`src/rtl/boot_loader_pkg.sv`:
```
// ---------------------------------------------------------------------------
// boot_loader_pkg
// Shared definitions for the byte-stream program loader: command byte codes,
// the loader state encoding, sticky error bit positions and a helper that
// turns a frame COUNT byte into a word count.
// ---------------------------------------------------------------------------
package boot_loader_pkg;

    localparam logic [7:0] CMD_INST = 8'h49;  // 'I' write instruction memory
    localparam logic [7:0] CMD_DATA = 8'h44;  // 'D' write data memory
    localparam logic [7:0] CMD_GO   = 8'h47;  // 'G' release the core
    localparam logic [7:0] CMD_CLR  = 8'h43;  // 'C' clear sticky errors
    localparam logic [7:0] CMD_HALT = 8'h48;  // 'H' put the core back in reset

    localparam int ERR_CHK   = 0;  // checksum mismatch or unknown command
    localparam int ERR_RANGE = 1;  // write address beyond memory depth

    typedef enum logic [2:0] {
        ST_IDLE,
        ST_ADDR_HI,
        ST_ADDR_LO,
        ST_CNT,
        ST_DATA,
        ST_CHK,
        ST_RUN
    } state_t;

    // COUNT byte of zero encodes a full 256-word frame.
    function automatic logic [8:0] frame_words(input logic [7:0] cnt);
        return (cnt == 8'd0) ? 9'd256 : {1'b0, cnt};
    endfunction

endpackage

```
`src/rtl/boot_word_asm.sv`:
```
// ---------------------------------------------------------------------------
// boot_word_asm
// Packs data bytes (MSB first) into 32-bit words and keeps the running XOR
// of every frame byte after the command byte.
//
// Ports:
//   clk, rst_n   clock, asynchronous active-low reset
//   byte_in      accepted byte
//   clr          start of a new frame: restart byte index and XOR
//   hdr_en       header byte (address/count): XOR only
//   data_en      data byte: XOR and shift into the word
//   word         assembled word, valid while word_done is high
//   word_done    combinational, high with the 4th data byte of a word
//   chk          XOR of all header/data bytes accepted so far in the frame
// ---------------------------------------------------------------------------
module boot_word_asm (
    input  logic        clk,
    input  logic        rst_n,
    input  logic [7:0]  byte_in,
    input  logic        clr,
    input  logic        hdr_en,
    input  logic        data_en,
    output logic [31:0] word,
    output logic        word_done,
    output logic [7:0]  chk
);

    logic [23:0] shift_reg;
    logic [1:0]  idx_reg;
    logic [7:0]  chk_reg;

    always_ff @(posedge clk or negedge rst_n) begin
        if (!rst_n) begin
            shift_reg <= 24'd0;
            idx_reg   <= 2'd0;
            chk_reg   <= 8'd0;
        end else if (clr) begin
            idx_reg <= 2'd0;
            chk_reg <= 8'd0;
        end else if (hdr_en || data_en) begin
            chk_reg <= chk_reg ^ byte_in;
            if (data_en) begin
                shift_reg <= {shift_reg[15:0], byte_in};
                idx_reg   <= idx_reg + 2'd1;  // wraps to 0 after the 4th byte
            end
        end
    end

    // The word is completed combinationally so the top can register the
    // write strobe on the same edge that accepts the last byte.
    assign word      = {shift_reg, byte_in};
    assign word_done = data_en && !clr && (idx_reg == 2'd3);
    assign chk       = chk_reg;

endmodule

```
`src/rtl/boot_loader.sv`:
```
// ---------------------------------------------------------------------------
// boot_loader
// Byte-stream program loader in front of the mini-MIPS core. Decodes framed
// commands (CMD, ADDR_HI, ADDR_LO, COUNT, COUNT*4 data bytes [, CHK]) and
// writes big-endian words into instruction or data memory through the core's
// load ports. Keeps the core in reset until a GO command.
//
// Build option: BOOT_LOADER_CHKSUM_EN
//   defined   - each frame ends with a CHK byte (XOR of header and data
//               bytes); a mismatch sets err[0].
//   undefined - frames end after the last data byte; no CHK byte.
//
// Ports:
//   clk, rst_n                 clock, asynchronous active-low reset
//   rx_data/rx_valid/rx_ready  byte input, transfer on valid && ready
//   inst_we/inst_addr/inst_data_in  instruction memory write port
//   mem_we/mem_addr/mem_data_in     data memory write port
//   cpu_rst                    active-high core reset, low only in RUN
//   err                        sticky: [0] checksum/unknown cmd, [1] range
//   words_written              committed write count (wraps)
// ---------------------------------------------------------------------------
module boot_loader
    import boot_loader_pkg::*;
#(
    parameter int IMEM_DEPTH = 1024,
    parameter int DMEM_DEPTH = 1024
) (
    input  logic        clk,
    input  logic        rst_n,
    input  logic [7:0]  rx_data,
    input  logic        rx_valid,
    output logic        rx_ready,
    output logic        inst_we,
    output logic [31:0] inst_addr,
    output logic [31:0] inst_data_in,
    output logic        mem_we,
    output logic [31:0] mem_addr,
    output logic [31:0] mem_data_in,
    output logic        cpu_rst,
    output logic [1:0]  err,
    output logic [15:0] words_written
);

`ifdef BOOT_LOADER_CHKSUM_EN
    localparam bit CHK_EN = 1'b1;
`else
    localparam bit CHK_EN = 1'b0;
`endif

    state_t      state_reg;
    logic        target_data_reg;  // 1: data memory, 0: instruction memory
    logic [15:0] addr_reg;         // current word address within the frame
    logic [8:0]  words_left_reg;   // words still to receive, 1..256

    logic        take;
    logic        asm_clr;
    logic        asm_hdr;
    logic        asm_data;
    logic [31:0] asm_word;
    logic        asm_done;
    logic [7:0]  asm_chk;
    logic        in_range;

    assign take = rx_valid && rx_ready;

    always_comb begin
        asm_clr  = 1'b0;
        asm_hdr  = 1'b0;
        asm_data = 1'b0;
        if (take) begin
            asm_clr  = (state_reg == ST_IDLE);
            asm_hdr  = (state_reg == ST_ADDR_HI) || (state_reg == ST_ADDR_LO) ||
                       (state_reg == ST_CNT);
            asm_data = (state_reg == ST_DATA);
        end
    end

    always_comb begin
        in_range = 1'b0;
        if (target_data_reg)
            in_range = ({16'd0, addr_reg} < 32'(DMEM_DEPTH));
        else
            in_range = ({16'd0, addr_reg} < 32'(IMEM_DEPTH));
    end

    boot_word_asm u_word_asm (
        .clk       (clk),
        .rst_n     (rst_n),
        .byte_in   (rx_data),
        .clr       (asm_clr),
        .hdr_en    (asm_hdr),
        .data_en   (asm_data),
        .word      (asm_word),
        .word_done (asm_done),
        .chk       (asm_chk)
    );

    always_ff @(posedge clk or negedge rst_n) begin
        if (!rst_n) begin
            state_reg       <= ST_IDLE;
            target_data_reg <= 1'b0;
            addr_reg        <= 16'd0;
            words_left_reg  <= 9'd0;
            rx_ready        <= 1'b0;
            inst_we         <= 1'b0;
            inst_addr       <= 32'd0;
            inst_data_in    <= 32'd0;
            mem_we          <= 1'b0;
            mem_addr        <= 32'd0;
            mem_data_in     <= 32'd0;
            cpu_rst         <= 1'b1;
            err             <= 2'b00;
            words_written   <= 16'd0;
        end else begin
            // The loader never back-pressures once out of reset.
            rx_ready <= 1'b1;
            inst_we  <= 1'b0;
            mem_we   <= 1'b0;

            // Word commit: strobe, address and data are registered together;
            // an out-of-range word only flags the error and the frame goes on.
            if (asm_done) begin
                if (in_range) begin
                    if (target_data_reg) begin
                        mem_we      <= 1'b1;
                        mem_addr    <= {16'd0, addr_reg};
                        mem_data_in <= asm_word;
                    end else begin
                        inst_we      <= 1'b1;
                        inst_addr    <= {16'd0, addr_reg};
                        inst_data_in <= asm_word;
                    end
                    words_written <= words_written + 16'd1;
                end else begin
                    err[ERR_RANGE] <= 1'b1;
                end
                addr_reg <= addr_reg + 16'd1;
            end

            if (take) begin
                case (state_reg)
                    ST_IDLE: begin
                        case (rx_data)
                            CMD_INST: begin
                                target_data_reg <= 1'b0;
                                state_reg       <= ST_ADDR_HI;
                            end
                            CMD_DATA: begin
                                target_data_reg <= 1'b1;
                                state_reg       <= ST_ADDR_HI;
                            end
                            CMD_GO: begin
                                // GO is dropped entirely while any error is pending.
                                if (err == 2'b00) begin
                                    cpu_rst   <= 1'b0;
                                    state_reg <= ST_RUN;
                                end
                            end
                            CMD_CLR:  err <= 2'b00;
                            default:  err[ERR_CHK] <= 1'b1;
                        endcase
                    end
                    ST_ADDR_HI: begin
                        addr_reg[15:8] <= rx_data;
                        state_reg      <= ST_ADDR_LO;
                    end
                    ST_ADDR_LO: begin
                        addr_reg[7:0] <= rx_data;
                        state_reg     <= ST_CNT;
                    end
                    ST_CNT: begin
                        words_left_reg <= frame_words(rx_data);
                        state_reg      <= ST_DATA;
                    end
                    ST_DATA: begin
                        if (asm_done) begin
                            if (words_left_reg == 9'd1)
                                state_reg <= CHK_EN ? ST_CHK : ST_IDLE;
                            else
                                words_left_reg <= words_left_reg - 9'd1;
                        end
                    end
                    ST_CHK: begin
                        if (rx_data != asm_chk)
                            err[ERR_CHK] <= 1'b1;
                        state_reg <= ST_IDLE;
                    end
                    ST_RUN: begin
                        if (rx_data == CMD_HALT) begin
                            cpu_rst   <= 1'b1;
                            state_reg <= ST_IDLE;
                        end
                    end
                    default: state_reg <= ST_IDLE;
                endcase
            end
        end
    end

endmodule

```
`config.mk`:
```
export PLATFORM = ihp-sg13g2
export DESIGN_NAME = boot_loader
export DESIGN_NICKNAME = d
export VERILOG_FILES = /design/src/rtl/boot_loader_pkg.sv /design/src/rtl/boot_word_asm.sv /design/src/rtl/boot_loader.sv
export SDC_FILE = /design/constraint.sdc
export NUM_CORES = 1
export LEC_CHECK = 0
export BUFFER_PORTS_ARGS = -buffer_cell sg13g2_buf_4
export CAP_MARGIN = 20
export CORE_MARGIN = 20
export CORE_UTILIZATION = 50
export CTS_CLUSTER_SIZE = 8
export DETAILED_ROUTE_END_ITERATION = 12
export HOLD_SLACK_MARGIN = 0.03
export PLACE_DENSITY = 0.77
export SETUP_SLACK_MARGIN = 0.15
export SKIP_CTS_REPAIR_TIMING = 1
export SYNTH_ARGS = -nofsm -noshare
export SYNTH_HDL_FRONTEND = slang
export SYNTH_SLANG_ARGS = --single-unit
```
`constraint.sdc`:
```
create_clock -name clk -period 1.3 [get_ports clk]
set_input_delay 0.26 -clock clk [delete_from_list [all_inputs] [get_ports clk]]
set_output_delay 0.26 -clock clk [all_outputs]
set_load 0.1 [all_outputs]
```
==> results of run 1 <==
==> power groups by stage <==
stage / logic, W / registers (W) / clock network (W)
2_1_floorplan: 0.00147 / 0.00908 / 0
3_3_place_gp: 0.00193 / 0.00916 / 0
3_5_place_dp: 0.00202 / 0.00919 / 0
4_1_cts: 0.00203 / 0.00913 / 0.00549
5_1_grt: 0.00243 / 0.00924 / 0.00574
6_report: 0.00225 / 0.00917 / 0.00544
==> per-stage QoR <==
step | utilization, % | cells | instance area [sq um] | TNS (ns)
6_report | 70.28 | 1023 | 20090 | 0
5_1_grt | 70.28 | 1023 | 20090 | -1.866
4_1_cts | 67.10 | 992 | 19180 | -2.779
3_5_place_dp | 61.60 | 931 | 17610 | -5.869
3_3_place_gp | 61.57 | 930 | 17600 | -3.750
2_1_floorplan | - | 751 | 15330 | -2.097
==> final timing paths <==
check | startpoint | to | slack [ns] | cells after the start
worst max register to register | words_left_reg[5] | state_reg[1] | 0.01 | 6
worst min register to register | words_written[15] | words_written[15] | 0.27 | 1
min in group asynchronous | rst_n | words_left_reg[5] | 0.25 | 2
worst max-delay path | words_left_reg[5] | state_reg[1] | 0.01 | 6
max in group asynchronous | rst_n | err[1] | 0.72 | 3
worst min-delay path | rx_data[6] | mem_data_in[6] | 0.09 | 2
==> layer usage <==
| metal | track usage, % | part of all wire (%) | vias up |
|---|---|---|---|
| Metal5 | 0 | 0.080 | - |
| Metal4 | 0.2559 | 3.5 | 3 |
| Metal3 | 14.21 | 44 | 187 |
| Metal2 | 22.02 | 52 | 2935 |
| Metal1 | - | - | 3170 |
==> layout make-up <==
cell class | instances | share of cell area [%]
repair buffers | 295 | 19.26
multi-input cells | 429 | 26.76
flip-flops and latches | 181 | 44.29
clock buffers | 50 | 7.524
inverters | 24 | 0.6774
clock inverters | 11 | 0.2981
tie cells | 33 | 1.192
==> kinds of logic after synthesis <==
kind of cell	count (synthesis)
buf+inv	108
simple gates	207
other cells	2
flops	181
xor+xnor	32
compound gates	77
mux	113
==> critical path, cell delays in order, from the launching register on <==
cell and delay, ns:
dfrbpq_2 0.19, nor4_2 0.16, nand4_1 0.20, buf_2 0.14, a22oi_1 0.11, nand3b_1 0.13, a221oi_1 0.18
==> placed cells by master, fill, tap and decap left out, types with 9 or more instances in the layout <==
cell | Yosys | routed
a22oi_1 | 10 | 10
and2_1 | 20 | 18
buf_1 | 70 | 101
buf_16 | 0 | 23
buf_2 | 9 | 24
buf_4 | 2 | 139
buf_8 | 3 | 58
dfrbpq_1 | 181 | 165
dfrbpq_2 | 0 | 16
inv_1 | 24 | 34
mux2_1 | 113 | 113
nand2_1 | 44 | 36
nand2_2 | 1 | 9
nand2b_1 | 15 | 14
nand3_1 | 23 | 23
nand4_1 | 18 | 18
nor2_1 | 30 | 28
nor2b_1 | 12 | 12
nor3_2 | 1 | 10
nor4_2 | 2 | 12
o21ai_1 | 50 | 50
tielo | 1 | 32
xnor2_1 | 27 | 27
==> impl_metrics.csv, run 1 <==
group,metric,value,unit
worst_setup_path,crit_path_start_kind,"register",
power_and_ir_drop,irDropWorstVdd,0.01269,V
power_and_ir_drop,p_seq_share,54.4,%
clock_network,cts_root_buf,"buf_8",
timing,setup_violations,0,
power_and_ir_drop,powerDensity,839.6,nW/um^2
logic_synthesis,yosysTopAreaCell,"dfrbpq_1",
floorplanning,dieWidth,212.3,um
power_and_ir_drop,p_int,0.01326,W
routing,wl_metal4,1096,um
grt,grt_pass1_wl,46520,um
floorplanning,dieArea,45090,sq um
routing,detail-route-antenna-nets,0,
logic_synthesis,synth_mux_area_share,13.81,%
routing,num_vias,6295,
worst_setup_path,worst_ep_required_time,1.52,ns
logic_synthesis,synth_ff_type,"dfrbpq_1",
status,failed_checks,"max-fanout violations",
placement,portBuffers,128,
routing,vias_per_cell,6.153,
timing,fin_crit_sh,98.90,%
floorplanning,std_cell_rows,44,
clock_network,clkTransAtPathRegs,0.03,ns
routing,first_pass_iters,5,
run,maxCapViolCount,0,
logic_synthesis,synth_common_cells,"dfrbpq_1 (181), mux2_1 (113), buf_1 (70)",
timing,finClkSkew,0.01107,ns
power_and_ir_drop,p_comb_share,13.3,%
grt,grt_use_total,8.898,%
routing,drc,0,
grt,grt_pass1_vias,6403,
logic_synthesis,synth_xor_area_share,3.128,%
placement,pre_cts_slack,-0.2902,ns
clock_network,htree_levels,5,
floorplanning,nWellTaps,0,
power_and_ir_drop,power,0.01687,W
placement,gp_routability_congestion,0.5547,
clock_network,clock_path_buffers,3,
logic_synthesis,synthSimpleGateAreaFrac,12.67,%
clock_network,clock-sinks,181,
worst_setup_path,worstPathArrival,1.51,ns
power_and_ir_drop,switching_share,21.40,%
min_path,hold_class,"in2reg",
logic_synthesis,synth_comb_area_leader,"multiplexers",
logic_synthesis,synth_area_per_cell,20.63,sq um
clock_network,cts_tree,"done",
logic_synthesis,synth_area_leaders,"dfrbpq_1 (60%), mux2_1 (14%), buf_1 (3.4%), o21ai_1 (3.1%), xnor2_1 (2.6%)",
worst_setup_path,cp-end-kind,"register",
placement,hpwl,23120,um
layout,diodes,0,
floorplanning,die_y,212.3,um
layout,nNetsFinal,1024,
grt,grt_max_degree,17,
layout,area_growth,35.26,%
logic_synthesis,ys_ff_latch,181,
timing,drv_fanout,1,
layout,multi_input_area,5376,sq um
timing,finalHoldViolations,0,
timing,finalWorstSetupSlack,0.01436,ns
logic_synthesis,synth_cells,720,
power_and_ir_drop,p_sw,0.003609,W
worst_setup_path,crit_fanout,3,
layout,final.fill_count,1155,
routing,routed-wl-metal3,13850,um
timing,final_max_slew_viol_count,0,
floorplanning,core_area,28580,sq um
layout,final_layout_size_suffix_gt1_share,29.42,%
clock_network,cts_inserted_buffers,49,
timing,fmax,777.8,MHz
floorplanning,start_util,51.96,%
layout,seq_area,8896,sq um
timing,tightest_slew,0.2525,ns
power_and_ir_drop,p_clk_share,32.3,%
status,status,"finished with violations",
timing,holdWs,0.09377,ns
power_and_ir_drop,p_leak,729.5,nW
clock_network,clkLatencyLatePin,0.38,ns
timing,post-route-min-period,1.286,ns
timing,rsz0062_at_grt,"true",
worst_setup_path,critical_path_class,"reg2reg",
logic_synthesis,yosysSeqAreaShare,59.71,%
logic_synthesis,synth_compound_area_share,5.068,%
floorplanning,ios,161,
grt,grt_overflow_total,0,
routing,first_iter_violations,361,
routing,metal2_length,16310,um
logic_synthesis,synth_most_common_cell,"dfrbpq_1",
routing,routed_wirelength,31290,um
timing,slew_headroom,89.93,%
logic_synthesis,syn_area,14850,sq um
logic_synthesis,synth_top_area_share,59.71,%
grt,grt_antenna_before_repair,0,
logic_synthesis,synth.distinct_cells,35,
routing,wl_per_cell,30.59,um
logic_synthesis,ys_warn_count,1,
No activity file was read; power rests on OpenSTA's default activity.
==> run 2: changes to the inputs <==
--- a/config.mk
+++ b/config.mk
@@ -7,6 +7,7 @@
 export LEC_CHECK = 0
 export BUFFER_PORTS_ARGS = -buffer_cell sg13g2_buf_4
 export CAP_MARGIN = 20
+export CORE_ASPECT_RATIO = 1.75
 export CORE_MARGIN = 20
 export CORE_UTILIZATION = 50
 export CTS_CLUSTER_SIZE = 8
==> impl_metrics.csv, run 2 (synthesized netlist as in run 1, its figures left out) <==
group,metric,value,unit
status,status,"finished with violations",
status,failed_checks,"max-fanout violations",
worst_setup_path,cp_slowest_cell,"dfrbpq_1",
routing,first_iter_violations,343,
power_and_ir_drop,p_int,0.01329,W
layout,final_layout_size_suffix_gt1_share,30.54,%
layout,final_util,70.53,%
worst_setup_path,crit_start,"state_reg[0]",
grt,grt_antenna_before_repair,0,
clock_network,clock_path_buffers,3,
timing,tightest_slew,0.2817,ns
layout,final_cell_mix,"dfrbpq_1 (166), buf_4 (136), mux2_1 (113), buf_1 (95), buf_8 (65)",
clock_network,cts_inserted_buffers,49,
worst_setup_path,cp-end-kind,"register",
layout,final_cell_count_no_fill,1028,
min_path,hold_class,"in2reg",
floorplanning,core_area,29010,sq um
clock_network,clkLatencyLatePin,0.37,ns
clock_network,cts_root_buf,"buf_8",
power_and_ir_drop,p_sw,0.003738,W
layout,area_growth,37.78,%
worst_setup_path,max_stage_delay,0.20,ns
worst_setup_path,crit_path_start_kind,"register",
placement,placed_area,17700,sq um
grt,grt_pass1_wl,47250,um
grt,grt_overflow_total,0,
placement,gp_routability_congestion,0.5390,
worst_setup_path,worst_ep_required_time,1.55,ns
timing,setup_violations,0,
power_and_ir_drop,p_seq_share,53.8,%
worst_setup_path,critical_path_class,"reg2reg",
layout,diodes,0,
timing,slew_headroom,88.77,%
min_path,hold_path_depth,2,
power_and_ir_drop,powerDensity,832.1,nW/um^2
clock_network,clkTransAtPathRegs,0.03,ns
placement,hpwl,23110,um
timing,fin_crit_sh,97.90,%
timing,finClkSkew,0.009967,ns
worst_setup_path,worst_r2r_path_depth,8,
clock_network,htree_levels,5,
timing,post-route-min-period,1.273,ns
floorplanning,die_y,268.0,um
routing,wl_per_cell,32.46,um
routing,vias_per_cell,6.348,
placement,portBuffers,128,
grt,grt_max_degree,17,
layout,fin_area,20460,sq um
layout,nNetsFinal,1029,
worst_setup_path,crit_fanout,8,
timing,final_max_slew_viol_count,0,
power_and_ir_drop,switching_share,21.95,%
timing,finalHoldViolations,0,
power_and_ir_drop,p_clk_share,32.3,%
worst_setup_path,r2r-end,"inst_data_in[20]",
grt,grt_use_total,9.203,%
timing,rsz0062_at_grt,"true",
routing,first_pass_iters,4,
worst_setup_path,worstPathArrival,1.52,ns
layout,final_common_cell,"dfrbpq_1",
worst_setup_path,worstReg2RegStart,"state_reg[0]",
floorplanning,dieWidth,170.3,um
floorplanning,std_cell_rows,59,
routing,drc,0,
power_and_ir_drop,p_comb_share,13.9,%
power_and_ir_drop,irDropWorstVdd,0.01089,V
worst_setup_path,cp_cell_sequence,"nor2_2, nand4_1, buf_4, nor3_2, buf_8, buf_16, buf_1, mux2_1",
min_path,min_from,"rx_data[3]",
worst_setup_path,ff2ff_setup_slack,0.03,ns
placement,dp.cells,927,
timing,fmax,785.7,MHz
power_and_ir_drop,p_leak,753.6,nW
routing,detail-route-antenna-nets,0,
floorplanning,dieArea,45630,sq um
floorplanning,ios,161,
floorplanning,nWellTaps,0,
grt,grt_pass1_vias,6445,
routing,num_vias,6526,
run,maxCapViolCount,0,
routing,routed_wirelength,33370,um
floorplanning,start_util,51.19,%
clock_network,cts_tree,"done",
clock_network,clock-sinks,181,
min_path,hold_end,"mem_data_in[3]",
timing,drv_fanout,1,
## run 2: stage by stage
| stage | setup WS (ns) | hold slack (ns) | total power [W] | setup TNS [ns] |
|---|---|---|---|---|
| after global placement | -0.07228 | 0.2662 | 0.01107 | -2.244 |
| after CTS | -0.02763 | 0.08851 | 0.01669 | -0.1459 |
| after floorplan | -0.1238 | 0.2757 | 0.01056 | -2.097 |
| after global routing | -0.03504 | 0.07755 | 0.01757 | -0.3046 |
| after detailed placement | -0.1411 | 0.2690 | 0.01121 | -4.032 |
| final | 0.02730 | 0.1117 | 0.01703 | 0 |
## run 2: power by group through the flow
stage	Clock, W	Sequential (W)	Combinational (W)
after floorplan	0	0.00908	0.00147
after global placement	0	0.00918	0.00189
after detailed placement	0	0.00922	0.00199
after CTS	0.00552	0.00917	0.00201
after global routing	0.00579	0.00923	0.00256
final	0.00549	0.00916	0.00237
## run 2: layer usage
layer | track usage (%) | wire length, um | part of all wire [%]
Metal2 | 24.79 | 18400 | 55
Metal3 | 12.87 | 13140 | 39
Metal5 | 0 | 0 | 0
Metal4 | 0.4706 | 1836 | 5.5
## run 2: how the worst max path moves through the flow
stage / endpoint / cells after the start
after floorplan: words_written[13] / 7
after global placement: inst_addr[7] / 8
after detailed placement: addr_reg[11] / 9
after CTS: inst_addr[7] / 6
after global routing: mem_data_in[13] / 8
final: inst_data_in[20] / 8
## run 2: layout make-up
type | count | area, sq um
tie cells | 33 | 239.5
clock inverters | 11 | 59.88
fillers | 1121 | 8549
inverters | 24 | 137.9
multi-input cells | 429 | 5391
repair buffers | 300 | 4228
flip-flops and latches | 181 | 8894
clock buffers | 50 | 1511
## run 2: critical path: cells and delay by family (launching register included)
family / cells / cell delay [ns]
buffers and inverters: 4 / 0.43
DFF: 1 / 0.20
muxes: 1 / 0.18
and+or+nand+nor: 3 / 0.35
